## src/rtl/ex_mem_responder_if.sv

```systemverilog
// Execute-to-memory bundle: execute handshake, data-memory port, branch redirect
// and write-back packet. slave = responder side, master = surrounding pipeline.
interface ex_mem_responder_if #(
    parameter int unsigned DATA_W = 64,
    parameter int unsigned RD_W   = 5
) ();
    logic              ex_valid;
    logic              ex_ready;
    logic [RD_W-1:0]   ex_rd;
    logic [DATA_W-1:0] ex_result;
    logic [DATA_W-1:0] ex_store_data;
    logic [DATA_W-1:0] ex_branch_addr;
    logic              ex_zero;
    logic              ex_b;
    logic              ex_bz;
    logic              ex_bnz;
    logic              ex_mem_read;
    logic              ex_mem_write;
    logic              ex_mem_to_reg;
    logic              ex_reg_write;

    logic              dmem_req;
    logic              dmem_we;
    logic [DATA_W-1:0] dmem_addr;
    logic [DATA_W-1:0] dmem_wdata;
    logic              dmem_ack;
    logic [DATA_W-1:0] dmem_rdata;

    logic              pc_src;
    logic [DATA_W-1:0] branch_target;

    logic              wb_valid;
    logic              wb_reg_write;
    logic [RD_W-1:0]   wb_rd;
    logic [DATA_W-1:0] wb_data;
    logic              mem_err;

    modport slave (
        input  ex_valid, ex_rd, ex_result, ex_store_data, ex_branch_addr, ex_zero,
               ex_b, ex_bz, ex_bnz, ex_mem_read, ex_mem_write, ex_mem_to_reg,
               ex_reg_write, dmem_ack, dmem_rdata,
        output ex_ready, dmem_req, dmem_we, dmem_addr, dmem_wdata, pc_src,
               branch_target, wb_valid, wb_reg_write, wb_rd, wb_data, mem_err
    );

    modport master (
        output ex_valid, ex_rd, ex_result, ex_store_data, ex_branch_addr, ex_zero,
               ex_b, ex_bz, ex_bnz, ex_mem_read, ex_mem_write, ex_mem_to_reg,
               ex_reg_write, dmem_ack, dmem_rdata,
        input  ex_ready, dmem_req, dmem_we, dmem_addr, dmem_wdata, pc_src,
               branch_target, wb_valid, wb_reg_write, wb_rd, wb_data, mem_err
    );
endinterface

```

## src/rtl/ex_mem_responder.sv

```systemverilog
// Responder for the execute-to-memory stage: resolves branches, runs load/store
// on a req/ack data port and emits a one-cycle write-back packet.
// Optional macro MEM_TIMEOUT_EN: abort an access after TIMEOUT cycles without ack.
module ex_mem_responder #(
    parameter int unsigned DATA_W  = 64,
    parameter int unsigned RD_W    = 5,
    parameter int unsigned TIMEOUT = 255
) (
    input  logic             clk,
    input  logic             reset,
    ex_mem_responder_if.slave bus
);
    typedef enum logic {IDLE = 1'b0, ACCESS = 1'b1} state_t;

    state_t          state;
    logic [RD_W-1:0] acc_rd;
    logic            acc_mem_to_reg;
    logic            acc_reg_write;
    logic            taken;
    logic            rw_conflict;
    logic            mem_op;

`ifdef MEM_TIMEOUT_EN
    localparam int unsigned CNT_W = (TIMEOUT > 255) ? $clog2(TIMEOUT + 1) : 8;
    logic [CNT_W-1:0] wait_cnt;
`else
    logic unused_timeout;
    assign unused_timeout = ^32'(TIMEOUT);
`endif

    // Branch decision and memory-op classification of the offered instruction
    always_comb begin
        taken       = bus.ex_b | (bus.ex_bz & bus.ex_zero) | (bus.ex_bnz & ~bus.ex_zero);
        rw_conflict = bus.ex_mem_read & bus.ex_mem_write;
        mem_op      = bus.ex_mem_read | bus.ex_mem_write;
    end

    // Accept/access FSM with all outputs registered; strobes default low each cycle
    always_ff @(posedge clk or posedge reset) begin
        if (reset) begin
            state              <= IDLE;
            bus.ex_ready       <= 1'b1;
            bus.dmem_req       <= 1'b0;
            bus.dmem_we        <= 1'b0;
            bus.dmem_addr      <= '0;
            bus.dmem_wdata     <= '0;
            bus.pc_src         <= 1'b0;
            bus.branch_target  <= '0;
            bus.wb_valid       <= 1'b0;
            bus.wb_reg_write   <= 1'b0;
            bus.wb_rd          <= '0;
            bus.wb_data        <= '0;
            bus.mem_err        <= 1'b0;
            acc_rd             <= '0;
            acc_mem_to_reg     <= 1'b0;
            acc_reg_write      <= 1'b0;
`ifdef MEM_TIMEOUT_EN
            wait_cnt           <= '0;
`endif
        end else begin
            bus.pc_src   <= 1'b0;
            bus.wb_valid <= 1'b0;
            bus.mem_err  <= 1'b0;
            case (state)
                IDLE: begin
                    if (bus.ex_valid && bus.ex_ready) begin
                        if (taken) begin
                            bus.pc_src        <= 1'b1;
                            bus.branch_target <= bus.ex_branch_addr;
                        end
                        if (rw_conflict) begin
                            // Illegal read+write: flag it and retire without memory
                            bus.mem_err      <= 1'b1;
                            bus.wb_valid     <= 1'b1;
                            bus.wb_reg_write <= 1'b0;
                            bus.wb_rd        <= bus.ex_rd;
                            bus.wb_data      <= bus.ex_result;
                        end else if (mem_op) begin
                            state          <= ACCESS;
                            bus.ex_ready   <= 1'b0;
                            bus.dmem_req   <= 1'b1;
                            bus.dmem_we    <= bus.ex_mem_write;
                            bus.dmem_addr  <= bus.ex_result;
                            bus.dmem_wdata <= bus.ex_store_data;
                            acc_rd         <= bus.ex_rd;
                            acc_mem_to_reg <= bus.ex_mem_to_reg;
                            acc_reg_write  <= bus.ex_reg_write;
`ifdef MEM_TIMEOUT_EN
                            wait_cnt       <= '0;
`endif
                        end else begin
                            bus.wb_valid     <= 1'b1;
                            bus.wb_reg_write <= bus.ex_reg_write;
                            bus.wb_rd        <= bus.ex_rd;
                            bus.wb_data      <= bus.ex_result;
                        end
                    end
                end
                ACCESS: begin
                    if (bus.dmem_ack && bus.dmem_req) begin
                        // Ack wins over a coincident timeout
                        state            <= IDLE;
                        bus.ex_ready     <= 1'b1;
                        bus.dmem_req     <= 1'b0;
                        bus.wb_valid     <= 1'b1;
                        bus.wb_rd        <= acc_rd;
                        bus.wb_reg_write <= bus.dmem_we ? 1'b0 : acc_reg_write;
                        bus.wb_data      <= (!bus.dmem_we && acc_mem_to_reg) ? bus.dmem_rdata
                                                                             : bus.dmem_addr;
`ifdef MEM_TIMEOUT_EN
                    end else if (wait_cnt == CNT_W'(TIMEOUT - 1)) begin
                        state            <= IDLE;
                        bus.ex_ready     <= 1'b1;
                        bus.dmem_req     <= 1'b0;
                        bus.mem_err      <= 1'b1;
                        bus.wb_valid     <= 1'b1;
                        bus.wb_reg_write <= 1'b0;
                        bus.wb_rd        <= acc_rd;
                        bus.wb_data      <= bus.dmem_addr;
                    end else begin
                        wait_cnt <= wait_cnt + CNT_W'(1);
`endif
                    end
                end
                default: state <= IDLE;
            endcase
        end
    end
endmodule

```

## src/flat_wrapper.sv

```systemverilog
// flat-port wrapper written by rule: the top's interface ports become plain ports
module ex_mem_responder_flat 
#(
    parameter int unsigned DATA_W  = 64,
    parameter int unsigned RD_W    = 5,
    parameter int unsigned TIMEOUT = 255
)
  (clk, reset, bus_ex_valid, bus_ex_rd, bus_ex_result, bus_ex_store_data, bus_ex_branch_addr, bus_ex_zero, bus_ex_b, bus_ex_bz, bus_ex_bnz, bus_ex_mem_read, bus_ex_mem_write, bus_ex_mem_to_reg, bus_ex_reg_write, bus_dmem_ack, bus_dmem_rdata, bus_ex_ready, bus_dmem_req, bus_dmem_we, bus_dmem_addr, bus_dmem_wdata, bus_pc_src, bus_branch_target, bus_wb_valid, bus_wb_reg_write, bus_wb_rd, bus_wb_data, bus_mem_err);
  ex_mem_responder_if #(.DATA_W(DATA_W), .RD_W(RD_W)) bus_i ();
  input  logic clk;
  input  logic reset;
  input wire logic [$bits(bus_i.ex_valid)-1:0] bus_ex_valid;
  input wire logic [$bits(bus_i.ex_rd)-1:0] bus_ex_rd;
  input wire logic [$bits(bus_i.ex_result)-1:0] bus_ex_result;
  input wire logic [$bits(bus_i.ex_store_data)-1:0] bus_ex_store_data;
  input wire logic [$bits(bus_i.ex_branch_addr)-1:0] bus_ex_branch_addr;
  input wire logic [$bits(bus_i.ex_zero)-1:0] bus_ex_zero;
  input wire logic [$bits(bus_i.ex_b)-1:0] bus_ex_b;
  input wire logic [$bits(bus_i.ex_bz)-1:0] bus_ex_bz;
  input wire logic [$bits(bus_i.ex_bnz)-1:0] bus_ex_bnz;
  input wire logic [$bits(bus_i.ex_mem_read)-1:0] bus_ex_mem_read;
  input wire logic [$bits(bus_i.ex_mem_write)-1:0] bus_ex_mem_write;
  input wire logic [$bits(bus_i.ex_mem_to_reg)-1:0] bus_ex_mem_to_reg;
  input wire logic [$bits(bus_i.ex_reg_write)-1:0] bus_ex_reg_write;
  input wire logic [$bits(bus_i.dmem_ack)-1:0] bus_dmem_ack;
  input wire logic [$bits(bus_i.dmem_rdata)-1:0] bus_dmem_rdata;
  output wire logic [$bits(bus_i.ex_ready)-1:0] bus_ex_ready;
  output wire logic [$bits(bus_i.dmem_req)-1:0] bus_dmem_req;
  output wire logic [$bits(bus_i.dmem_we)-1:0] bus_dmem_we;
  output wire logic [$bits(bus_i.dmem_addr)-1:0] bus_dmem_addr;
  output wire logic [$bits(bus_i.dmem_wdata)-1:0] bus_dmem_wdata;
  output wire logic [$bits(bus_i.pc_src)-1:0] bus_pc_src;
  output wire logic [$bits(bus_i.branch_target)-1:0] bus_branch_target;
  output wire logic [$bits(bus_i.wb_valid)-1:0] bus_wb_valid;
  output wire logic [$bits(bus_i.wb_reg_write)-1:0] bus_wb_reg_write;
  output wire logic [$bits(bus_i.wb_rd)-1:0] bus_wb_rd;
  output wire logic [$bits(bus_i.wb_data)-1:0] bus_wb_data;
  output wire logic [$bits(bus_i.mem_err)-1:0] bus_mem_err;
  assign bus_i.ex_valid = bus_ex_valid;
  assign bus_i.ex_rd = bus_ex_rd;
  assign bus_i.ex_result = bus_ex_result;
  assign bus_i.ex_store_data = bus_ex_store_data;
  assign bus_i.ex_branch_addr = bus_ex_branch_addr;
  assign bus_i.ex_zero = bus_ex_zero;
  assign bus_i.ex_b = bus_ex_b;
  assign bus_i.ex_bz = bus_ex_bz;
  assign bus_i.ex_bnz = bus_ex_bnz;
  assign bus_i.ex_mem_read = bus_ex_mem_read;
  assign bus_i.ex_mem_write = bus_ex_mem_write;
  assign bus_i.ex_mem_to_reg = bus_ex_mem_to_reg;
  assign bus_i.ex_reg_write = bus_ex_reg_write;
  assign bus_i.dmem_ack = bus_dmem_ack;
  assign bus_i.dmem_rdata = bus_dmem_rdata;
  assign bus_ex_ready = bus_i.ex_ready;
  assign bus_dmem_req = bus_i.dmem_req;
  assign bus_dmem_we = bus_i.dmem_we;
  assign bus_dmem_addr = bus_i.dmem_addr;
  assign bus_dmem_wdata = bus_i.dmem_wdata;
  assign bus_pc_src = bus_i.pc_src;
  assign bus_branch_target = bus_i.branch_target;
  assign bus_wb_valid = bus_i.wb_valid;
  assign bus_wb_reg_write = bus_i.wb_reg_write;
  assign bus_wb_rd = bus_i.wb_rd;
  assign bus_wb_data = bus_i.wb_data;
  assign bus_mem_err = bus_i.mem_err;
  ex_mem_responder #(.DATA_W(DATA_W), .RD_W(RD_W), .TIMEOUT(TIMEOUT)) u_core (.clk(clk), .reset(reset), .bus(bus_i));
endmodule
```

## config.mk

```make
export PLATFORM = asap7
export DESIGN_NAME = ex_mem_responder_flat
export DESIGN_NICKNAME = d
export VERILOG_FILES = /design/src/rtl/ex_mem_responder_if.sv /design/src/rtl/ex_mem_responder.sv /design/src/flat_wrapper.sv
export SDC_FILE = /design/constraint.sdc
export NUM_CORES = 1
export LEC_CHECK = 0
export BUFFER_PORTS_ARGS = -buffer_cell BUFx2_ASAP7_75t_R
export CAP_MARGIN = 40
export CORE_MARGIN = 2
export CORE_UTILIZATION = 48
export CORNER = BC
export CTS_BUF_LIST = BUFx8_ASAP7_75t_R
export CTS_CLUSTER_DIAMETER = 8
export CTS_CLUSTER_SIZE = 8
export DETAILED_ROUTE_END_ITERATION = 7
export PLACE_DENSITY_LB_ADDON = 0.2
export SYNTH_ARGS = -nofsm -noshare
export SYNTH_HDL_FRONTEND = slang
export SYNTH_SLANG_ARGS = --single-unit
```

## constraint.sdc

```tcl
# times in ps, capacitances in fF
create_clock -name clk -period 750 [get_ports clk]
set_clock_uncertainty 15 [all_clocks]
set_input_delay 112.5 -clock clk [delete_from_list [all_inputs] [get_ports clk]]
set_output_delay 112.5 -clock clk [all_outputs]
set_load 1 [all_outputs]
```

# Word-level counts from Yosys, hierarchy flattened
# Index checks and enable logic that the tools add are counted.
totals:
  regBits: 276
  latch_bits: 0
  ram_bits: 0
  rom_bits: 0
  in_bits: 273
  out_inout_bits: 268
  word_cells: 81
  memories: 0
op_classes:
  add_sub_neg: 0
  n_mul: 0
  div_mod_pow: 0
  order_cmp: 0
  n_eq_ne: 5
  shift: 0
  n_mux: 43
  bitwise_logic: 9
  n_reduce_logical: 8
op_table:
  columns: ["op", "count"]
  rows:
  - ["two-way mux 64 bit", 5]
  - ["one-hot mux 64 bit (2 select lines)", 1]
  - ["two-way mux 1 bit", 27]
  - ["two-way mux 5 bit", 4]
  - ["one-hot mux 1 bit (2 select lines)", 5]
  - ["one-hot mux 5 bit (2 select lines)", 1]
  - ["AND reduction 4 bit", 2]
  - ["AND reduction 3 bit", 2]
  - ["inequality test 2 x 1 -> 1 bit, second input constant", 2]
  - ["inequality test 2 bit, second input constant", 2]
  - ["bitwise AND 1 bit", 3]
  - ["logical AND 1 bit", 3]
  - ["inequality test 3 x 2 -> 1 bit, second input constant", 1]
  - ["inverter 1 bit", 3]
  - ["bitwise OR 1 bit", 3]
  - ["zero test 1 bit", 1]

# Logic depth before layout (Yosys ltp)
# Gate-level depths: netlist of the first run.
logic_depth:
  word_depth: 6
  depth_mapped: 7

# Worst setup path after synthesis of the first run
# No wires, ideal clock.
synth_timing:
  path_type: "input to register"
  start: "in bus_ex_mem_write"
  end: "reg, netlist name u_core.bus.dmem_addr[15]"
  arrival_time_ps: 232.8
  required_ps: 720.4
  path_slack_ps: 487.6
  cell_stages: 7
  cell_sequence: "XNOR2x1 -> OR4x1 -> BUFx3 -> BUFx12f -> BUFx12f -> NAND2x1 -> OA21x2"
synth_between:
  elab_chain_cells: 3
  word_cells_on_any_way: 4
  classes_between: "3 x bitwise; 1 x reduce/logical"
synth_lines:
  columns: ["element", "line_no", "rtl"]
  rows:
  - ["start, declared", "flat_wrapper.sv:22", "input wire logic [$bits(bus_i.ex_mem_write)-1:0] bus_ex_mem_write;"]
  - ["bitwise AND 1 bit", "ex_mem_responder.sv:34", "rw_conflict = bus.ex_mem_read & bus.ex_mem_write;"]
  - ["inverter 1 bit (no source line)", null, null]
  - ["AND reduction 4 bit (no source line) (*)", null, null]
# Every way passes the cells marked *; elsewhere a longest branch is shown, timed or not.
# A chain may end at the register's enable or synchronous reset.

# Final worst setup path of the first run
layout_timing:
  start: "reg u_core.state"
  end: "reg, netlist name u_core.bus.dmem_wdata[16]"
layout_between:
  elab_chain_cells: 2
layout_lines:
  columns: ["element", "line_no", "rtl"]
  rows:
  - ["start, declared", "ex_mem_responder.sv:15", "state_t state;"]
  - ["start signal, assigned", "ex_mem_responder.sv:41", "state <= IDLE;"]
  - ["start signal, assigned", "ex_mem_responder.sv:79", "state <= ACCESS;"]
  - ["start signal, assigned", "ex_mem_responder.sv:102", "state <= IDLE;"]
  - ["inverter 1 bit (no source line)", null, null]
  - ["AND reduction 4 bit (no source line)", null, null]
# Every way passes these cells.

==> flow_metrics.env, run 1 <==
export IMPL_numCtsBuffers=40
export IMPL_rsz0062_at_grt="no"
export IMPL_io_buffers=540
export IMPL_ioPinCount=541
export IMPL_min_path_type="flip-flop to flip-flop"
export IMPL_fp_dieW_um=24.19
export IMPL_ctsResizeCount=0
export IMPL_drt_wl_total_um=5997
export IMPL_grt_max_degree=90
export IMPL_maxSlewHeadroom_pct=46.73
export IMPL_p_sw_share_pct=33.94
export IMPL_syn_to_final_growth_pct=29.18
export IMPL_fillCellCount=2182
export IMPL_drt_vias_per_instance=6.988
export IMPL_seq_power_share_pct=37.2
export IMPL_status="finished, final reports clean"
export IMPL_crit_path_max_fanout=45
export IMPL_utilization_pct=62.98
export IMPL_p_leak_nw=121.8
export IMPL_critPathRequiredTime_ps=782
export IMPL_grt_pass1_vias=14330
export IMPL_die_area_um2=585.2
export IMPL_core_region_area_um2=401.4
export IMPL_synth_cell_types=25
export IMPL_placed_area_um2=244.4
export IMPL_antenna_cells=0
export IMPL_cts_tree="built"
export IMPL_drt_pass1_iter_count=4
export IMPL_postCtsHoldBufs=0
export IMPL_drt_initial_drc_count=514
export IMPL_drv_slew=0
export IMPL_clkTransAtPathRegs_ps=10
export IMPL_p_int_w=0.001983
export IMPL_syn_inst=1347
export IMPL_worst_setup_path_end_kind="flip-flop"
export IMPL_cts_root_buf="BUFx8"
export IMPL_wl_per_cell_um=2.638
export IMPL_dp_hpwl_um=4503
export IMPL_grt_pass1_wl_um=8757
export IMPL_period_minus_slack_ps=404.0
export IMPL_die_h_um=24.19
export IMPL_synth_ff_type="DFFASRHQNx1"
export IMPL_yosysSeqAreaShare_pct=53.47
export IMPL_async_flop_share_pct=100.0
export IMPL_p_comb_share_pct=48.0
export IMPL_num_rows=74
export IMPL_finalHoldViolCount=0
export IMPL_synth_area_leaders="DFFASRHQNx1 53%, OA21x2 10%, NAND2x1 6.5%"
export IMPL_clk_latency_ps=63
export IMPL_synth_warnings=1
export IMPL_seq_area_um2=104.6
export IMPL_gp_congestion=0.5714
export IMPL_clockPowerShare_pct=14.7
export IMPL_netlist_area_um2=195.7
export IMPL_cp_data_arrival_time_ps=436
export IMPL_maxCapViolations=0
export IMPL_multi_input_area_um2=68.32
export IMPL_route_vias_total=15880
export IMPL_vdd_drop_max_mv=2.893
export IMPL_p_switching_w=0.001019
export IMPL_setup_violations=0
export IMPL_layout_drive_gt1_share_pct=38.78
export IMPL_worstMarginPinSlew_ps=170.5
export IMPL_fin_nets=2396
export IMPL_finalSetupTns_ps=0
export IMPL_antenna_left=0
export IMPL_critPathKind="flip-flop to flip-flop"
export IMPL_cts_setup_buffers=0
export IMPL_synth_area_leader_cell="DFFASRHQNx1"
export IMPL_clock_path_buffers=3
export IMPL_grt_total_usage_pct=11.91
export IMPL_avgSynthCellArea_um2=0.1453
export IMPL_clock_fmax_ghz=2.475
export IMPL_power_density_nw_per_um2=11880
export IMPL_finalCritPeriodShare_pct=53.87
export IMPL_start_util_pct=48.75
export IMPL_start_kind="flip-flop"
export IMPL_ys_ff_latch=276
export IMPL_grt_overflow=0
export IMPL_final_area_um2=252.8
export IMPL_cts_sinks=276
export IMPL_synth_top_area_share_pct=53.47
export IMPL_drc=0
export IMPL_cts_htree_levels=2
## final cells by class
cell class,count,share of cell area [%]
clock buffers,41,2.838
clock inverters,3,0.08652
inverters,275,4.799
multi-input cells,692,27.03
flip-flops and latches,276,41.39
well taps,148,1.707
tie cells,276,4.776
repair buffers,562,17.37
## synthesized netlist by cell type (5+ instances only)
cell / count
BUFx6f: 12
DFFASRHQNx1: 276
NAND2x1: 145
OA21x2: 201
AO21x1: 71
BUFx12f: 11
OA221x2: 5
INVx1: 273
BUFx3: 14
OR3x1: 66
AO221x1: 61
AND3x1: 130
BUFx2: 65
## worst max-delay path, cell delays in order, from the launching register on
cell and delay, ps:
DFFASRHQNx1 39, BUFx3 35, INVx1 52, OR4x2 89
BUFx16f 40, BUFx3 41, NAND2x1 22, OA21x2 19
## through the flow
step | power, W | instances | hold slack [ps] | worst slack, ps
3_3_place_gp | 0.002537 | 2219 | 25.63 | 267.3
3_5_place_dp | 0.002566 | 2226 | 25.51 | 358.0
4_1_cts | 0.003008 | 2270 | 26.31 | 359.6
6_report | 0.003003 | 2273 | 26.75 | 346.0
2_1_floorplan | 0.002123 | 1622 | 24.13 | 262.1
5_1_grt | 0.003112 | 2273 | 28.44 | 333.1
## routing by layer
metal	GRT usage, %	wire [um]	vias up
M1	-	-	5623
M2	23.85	1841	8395
M3	21.21	2528	1469
M4	7.895	1049	397
M5	6.545	577	0
M6	0	0	0
M7	0	0	-
## final timing paths
kind	end	cells past startpoint	start	slack, ps
worst max-delay path	u_core.bus.dmem_wdata[16]	7	u_core.state	346
worst min-delay path	u_core.bus.dmem_req	1	u_core.bus.dmem_req	27
worst max register to register	u_core.bus.dmem_wdata[16]	7	u_core.state	346
worst min register to register	u_core.bus.dmem_req	1	u_core.bus.dmem_req	27
max in group asynchronous	u_core.bus.dmem_wdata[1]	4	reset	507
min in group asynchronous	u_core.bus.dmem_wdata[3]	2	reset	45
## power by group through the flow
stage / Combinational (W) / Clock [W] / Sequential [W]
after floorplan: 0.00100 / 0 / 0.00112
after detailed placement: 0.00144 / 0 / 0.00113
after global placement: 0.00141 / 0 / 0.00113
after CTS: 0.00144 / 0.000446 / 0.00112
final: 0.00144 / 0.000442 / 0.00112
after global routing: 0.00152 / 0.000465 / 0.00113
## logic make-up (layout without fill, tap and decap cells)
| family | count (synthesis) | after routing | share of synthesized area [%] |
|---|---|---|---|
| and+or+nand+nor | 347 | 347 | 15.56 |
| xor gates and xnor gates | 1 | 1 | 0.08941 |
| DFF | 276 | 276 | 53.47 |
| buffers and inverters | 378 | 881 | 11.64 |
| other | 1 | 276 | 0.02235 |
| AOI/OAI and AO/OA | 344 | 344 | 19.22 |
## cells in the final DEF, fill, tap and decap left out, types with 41 or more instances in the layout
cell	count
BUFx2	540
OR3x1	66
DFFASRHQNx1	276
AO21x1	71
OA21x2	201
AND3x1	129
TIEHIx1	276
NAND2x1	144
INVx1	271
AO221x1	61
BUFx8	41
Power figures use the tool's default switching activity.
==> run 2, diff against run 1 <==
--- a/config.mk
+++ b/config.mk
@@ -8,7 +8,7 @@
 export BUFFER_PORTS_ARGS = -buffer_cell BUFx2_ASAP7_75t_R
 export CAP_MARGIN = 40
 export CORE_MARGIN = 2
-export CORE_UTILIZATION = 48
+export CORE_UTILIZATION = 53
 export CORNER = BC
 export CTS_BUF_LIST = BUFx8_ASAP7_75t_R
 export CTS_CLUSTER_DIAMETER = 8
==> constraint.sdc (replaced) <==
# times in ps, capacitances in fF
create_clock -name clk -period 420 [get_ports clk]
set_clock_uncertainty 15 [all_clocks]
set_input_delay 63 -clock clk [delete_from_list [all_inputs] [get_ports clk]]
set_output_delay 63 -clock clk [all_outputs]
set_load 1 [all_outputs]
==> flow_metrics.env, run 2 (synthesis gave the netlist of run 1 again) <==
export IMPL_status="finished, final reports clean"
export IMPL_worstMarginPinSlew_ps=202.9
export IMPL_clk_latency_ps=62
export IMPL_path_cells="INVx1 -> OR4x2 -> BUFx6f -> BUFx16f -> NAND2x1 -> OA21x2"
export IMPL_setup_violations=0
export IMPL_utilization_pct=71.98
export IMPL_drv_slew=0
export IMPL_clock_fmax_ghz=3.250
export IMPL_cts_tree="built"
export IMPL_worst_setup_path_end_kind="flip-flop"
export IMPL_num_rows=70
export IMPL_drt_wl_total_um=6062
export IMPL_cp_slowest_cell="OR4x2"
export IMPL_start_kind="flip-flop"
export IMPL_dp_hpwl_um=4520
export IMPL_grt_pass1_vias=15010
export IMPL_clock_path_buffers=3
export IMPL_drt_pass1_iter_count=4
export IMPL_cp_data_arrival_time_ps=338
export IMPL_layout_common_cells="653 x BUFx2, 276 x DFFASRHQNx1, 276 x TIEHIx1, 271 x INVx1, 201 x OA21x2"
export IMPL_fp_dieW_um=23.21
export IMPL_grt_max_degree=100
export IMPL_maxSlewHeadroom_pct=36.60
export IMPL_numPlacedInstances=2223
export IMPL_die_area_um2=538.9
export IMPL_grt_total_usage_pct=12.98
export IMPL_grt_pass1_wl_um=8858
export IMPL_wl_m4_um=1171
export IMPL_drt_initial_drc_count=556
export IMPL_layout_drive_gt1_share_pct=41.87
export IMPL_crit_family="buffers and inverters"
export IMPL_core_region_area_um2=361.3
export IMPL_finalCritPeriodShare_pct=73.26
export IMPL_slowest_delay_ps=51
export IMPL_seq_area_um2=104.6
export IMPL_drt_vias_per_instance=6.960
export IMPL_p_leak_nw=125.8
export IMPL_rsz0062_at_grt="no"
export IMPL_cts_root_buf="BUFx8"
export IMPL_critPathKind="flip-flop to flip-flop"
export IMPL_drc=0
export IMPL_syn_to_final_growth_pct=32.90
export IMPL_finalHoldViolCount=0
export IMPL_placed_area_um2=244.6
export IMPL_antenna_cells=0
export IMPL_postCtsHoldBufs=88
export IMPL_gp_congestion=0.5891
export IMPL_die_h_um=23.21
export IMPL_critPathRequiredTime_ps=451
export IMPL_power_density_nw_per_um2=20730
export IMPL_fin_nets=2511
export IMPL_grt_overflow=0
export IMPL_maxCapViolations=0
export IMPL_start_util_pct=54.16
export IMPL_numCtsBuffers=40
export IMPL_wl_m3_um=2685
export IMPL_io_buffers=540
export IMPL_min_path_type="primary input to flip-flop"
export IMPL_fillCellCount=1810
export IMPL_cts_htree_levels=2
export IMPL_antenna_left=0
export IMPL_finalSetupTns_ps=0
export IMPL_ctsResizeCount=0
export IMPL_path_buf_inv=3
export IMPL_clkTransAtPathRegs_ps=10
export IMPL_fin_hold_ws_ps=2.582
export IMPL_wl_per_cell_um=2.549
export IMPL_cts_setup_buffers=0
export IMPL_layout_commonest_cell="BUFx2"
export IMPL_multi_input_area_um2=68.32
export IMPL_period_minus_slack_ps=307.7
export IMPL_final_cell_count_no_fill=2378
export IMPL_vdd_drop_max_mv=6.230
export IMPL_crit_path_max_fanout=88
export IMPL_final_area_um2=260.0
export IMPL_wl_m2_um=1737
export IMPL_cts_sinks=276
export IMPL_ioPinCount=541
export IMPL_route_vias_total=16550
run 2: worst paths after layout:
check                               startpoint                      endpoint  slack (ps)  depth (start not counted)
max                               u_core.state      u_core.bus.dmem_addr[48]         112                          6
min in group asynchronous                reset  u_core.bus.branch_target[52]           6                          2
min                          bus_ex_result[33]      u_core.bus.dmem_addr[33]           3                          2
max in group asynchronous                reset     u_core.bus.dmem_wdata[61]         250                          3
max reg2reg                       u_core.state      u_core.bus.dmem_addr[48]         112                          6
min reg2reg                u_core.bus.dmem_req           u_core.bus.dmem_req          27                          1
run 2: power breakdown:
part	switching [W]	total [W]	internal [W]
sequential	0.000257	0.00200	0.00174
combinational	0.00124	0.00261	0.00137
clock	0.000339	0.000779	0.000440
run 2: cell type report:
type	count	share of cell area, %
tie	276	4.642
tap	140	1.570
sequential	276	40.23
timing repair buffer	677	19.83
inverter	275	4.665
multi-input combinational	692	26.27
clock inverter	1	0.02803
clock buffer	41	2.758
run 2: per-layer routing:
metal | GRT usage [%] | share of wire, %
M4 | 8.462 | 19
M3 | 24.07 | 44
M7 | 0 | 0
M5 | 6.094 | 7.7
M6 | 0 | 0
M2 | 25.95 | 29
run 2: worst register-to-register path: stages, from the launching register on:
cell         delay (ps)
DFFASRHQNx1          42
INVx1                37
OR4x2                52
BUFx6f               23
BUFx16f              31
NAND2x1              73
OA21x2               19
run 2: metrics by stage:
stage / total power (W) / worst slack, ps
5_1_grt: 0.005564 / 105.1
6_report: 0.005391 / 112.3
3_3_place_gp: 0.004514 / 105.9
3_5_place_dp: 0.004588 / 120.3
4_1_cts: 0.005383 / 116.0
2_1_floorplan: 0.003786 / 99.62
==> run 3, diff against run 2 <==
--- a/config.mk
+++ b/config.mk
@@ -8,7 +8,7 @@
 export BUFFER_PORTS_ARGS = -buffer_cell BUFx2_ASAP7_75t_R
 export CAP_MARGIN = 40
 export CORE_MARGIN = 2
-export CORE_UTILIZATION = 53
+export CORE_UTILIZATION = 48
 export CORNER = BC
 export CTS_BUF_LIST = BUFx8_ASAP7_75t_R
 export CTS_CLUSTER_DIAMETER = 8
==> constraint.sdc (replaced) <==
# times in ps, capacitances in fF
create_clock -name clk -period 270 [get_ports clk]
set_clock_uncertainty 15 [all_clocks]
set_input_delay 40.5 -clock clk [delete_from_list [all_inputs] [get_ports clk]]
set_output_delay 40.5 -clock clk [all_outputs]
set_load 1 [all_outputs]
==> flow_metrics.env, run 3 (synthesis gave the netlist of run 1 again) <==
export IMPL_antenna_cells=0
export IMPL_layout_drive_gt1_share_pct=50.81
export IMPL_clock_path_buffers=3
export IMPL_drt_pass1_iter_count=4
export IMPL_grt_max_degree=77
export IMPL_finalCritPeriodShare_pct=95.24
export IMPL_fin_nets=2919
export IMPL_clock_fmax_ghz=3.889
export IMPL_critPathKind="flip-flop to flip-flop"
export IMPL_ioPinCount=541
export IMPL_route_vias_total=18870
export IMPL_syn_to_final_growth_pct=48.16
export IMPL_r2r_slack_ps=13
export IMPL_fin_hold_ws_ps=3.432
export IMPL_final_cell_count_no_fill=2795
export IMPL_cts_setup_buffers=0
export IMPL_die_area_um2=585.2
export IMPL_cp_data_arrival_time_ps=289
export IMPL_layout_common_cells="1043 x BUFx2, 276 x DFFASRHQNx1, 276 x TIEHIx1, 272 x INVx1, 201 x OA21x2"
export IMPL_status="finished, final reports clean"
export IMPL_fillCellCount=1848
export IMPL_num_rows=74
export IMPL_cts_root_buf="BUFx8"
export IMPL_min_path_cells=4
export IMPL_clk_latency_ps=62
export IMPL_cts_sinks=276
export IMPL_start_kind="flip-flop"
export IMPL_postCtsHoldBufs=459
export IMPL_period_minus_slack_ps=257.1
export IMPL_layout_commonest_cell="BUFx2"
export IMPL_worst_setup_path_end_kind="flip-flop"
export IMPL_start_util_pct=48.75
export IMPL_io_buffers=540
export IMPL_grt_total_usage_pct=13.29
export IMPL_drt_wl_total_um=6823
export IMPL_maxSlewHeadroom_pct=39.01
export IMPL_grt_overflow=0
export IMPL_numPlacedInstances=2249
export IMPL_clkTransAtPathRegs_ps=10
export IMPL_dp_hpwl_um=4636
export IMPL_power_density_nw_per_um2=30410
export IMPL_ctsResizeCount=0
export IMPL_worstMarginPinSlew_ps=195.2
export IMPL_critPathRequiredTime_ps=302
export IMPL_antenna_left=0
export IMPL_p_leak_nw=144.9
export IMPL_gp_congestion=0.5718
export IMPL_core_region_area_um2=401.4
export IMPL_maxCapViolations=0
export IMPL_grt_pass1_wl_um=9923
export IMPL_wl_per_cell_um=2.441
export IMPL_cts_tree="built"
export IMPL_drt_vias_per_instance=6.752
export IMPL_crit_path_max_fanout=76
export IMPL_fp_dieW_um=24.19
export IMPL_reg2reg_depth=6
export IMPL_setup_violations=0
export IMPL_drt_initial_drc_count=532
export IMPL_vdd_drop_max_mv=8.931
export IMPL_die_h_um=24.19
export IMPL_numCtsBuffers=40
export IMPL_finalHoldViolCount=0
export IMPL_rsz0062_at_grt="no"
export IMPL_drv_slew=0
export IMPL_min_path_type="primary input to flip-flop"
export IMPL_cts_htree_levels=2
export IMPL_drc=0
export IMPL_grt_pass1_vias=17180
export IMPL_finalSetupTns_ps=0
[run 3: changes by cell type in the layout (fill, tap and decap cells not counted)]
| cell | before | now |
|---|---|---|
| INVx3 | 1 | 0 |
| BUFx2 | 653 | 1043 |
| BUFx24 | 0 | 1 |
| INVx2 | 3 | 4 |
| BUFx6f | 4 | 15 |
| BUFx16f | 7 | 1 |
| INVx1 | 271 | 272 |
| BUFx3 | 13 | 25 |
[run 3: per-layer routing]
layer	global-route usage (%)	share of wire [%]	routed length, um
M2	27.35	30	2024
M3	26.61	47	3217
M4	6.941	17	1172
M5	4.481	6.0	409
M6	0	0	0
M7	0	0	0
[run 3: critical path, stage by stage (launching register included)]
cell and delay [ps]:
DFFASRHQNx1 46, INVx1 16, OR4x2 39, BUFx24 25
NAND2x1 25, OA21x2 19, BUFx2 13
[run 3: final cells by class]
cell class	count	area (um2)	share of cell area, %
Clock buffer	41	7.173	2.474
Clock inverter	2	0.1021	0.03520
Inverter	275	12.13	4.184
Multi-Input combinational cell	692	68.32	23.57
Sequential cell	276	104.6	36.09
Tap cell	148	4.316	1.489
Tie cell	276	12.07	4.164
Timing Repair Buffer	1085	81.17	28.00
[run 3: final timing paths]
kind,from,to
max in group asynchronous,reset,u_core.bus.dmem_wdata[9]
min reg2reg,u_core.bus.dmem_req,u_core.bus.dmem_req
max reg2reg,u_core.state,u_core.bus.dmem_wdata[29]
min,bus_ex_valid,u_core.bus.wb_valid
min in group asynchronous,reset,u_core.bus.dmem_wdata[7]
max,u_core.state,u_core.bus.dmem_wdata[29]
[run 3: stage by stage]
step	cell area [um2]	utilization (%)	total power (W)	setup slack [ps]
final	289.9	72.23	0.008815	12.86
after global routing	289.9	72.23	0.009091	7.183
after CTS	286.7	71.43	0.008748	21.17
after detailed placement	246.0	61.28	0.007136	35.98
after global placement	245.6	61.20	0.007078	37.61
after floorplan	207.8	-	0.005884	30.05
[run 3: report_power, final]
| part | internal, W | total, W | switching [W] |
|---|---|---|---|
| combinational | 0.00241 | 0.00447 | 0.00206 |
| clock | 0.000685 | 0.00122 | 0.000537 |
| sequential | 0.00271 | 0.00312 | 0.000412 |
| total | 0.00580 | 0.00882 | 0.00301 |
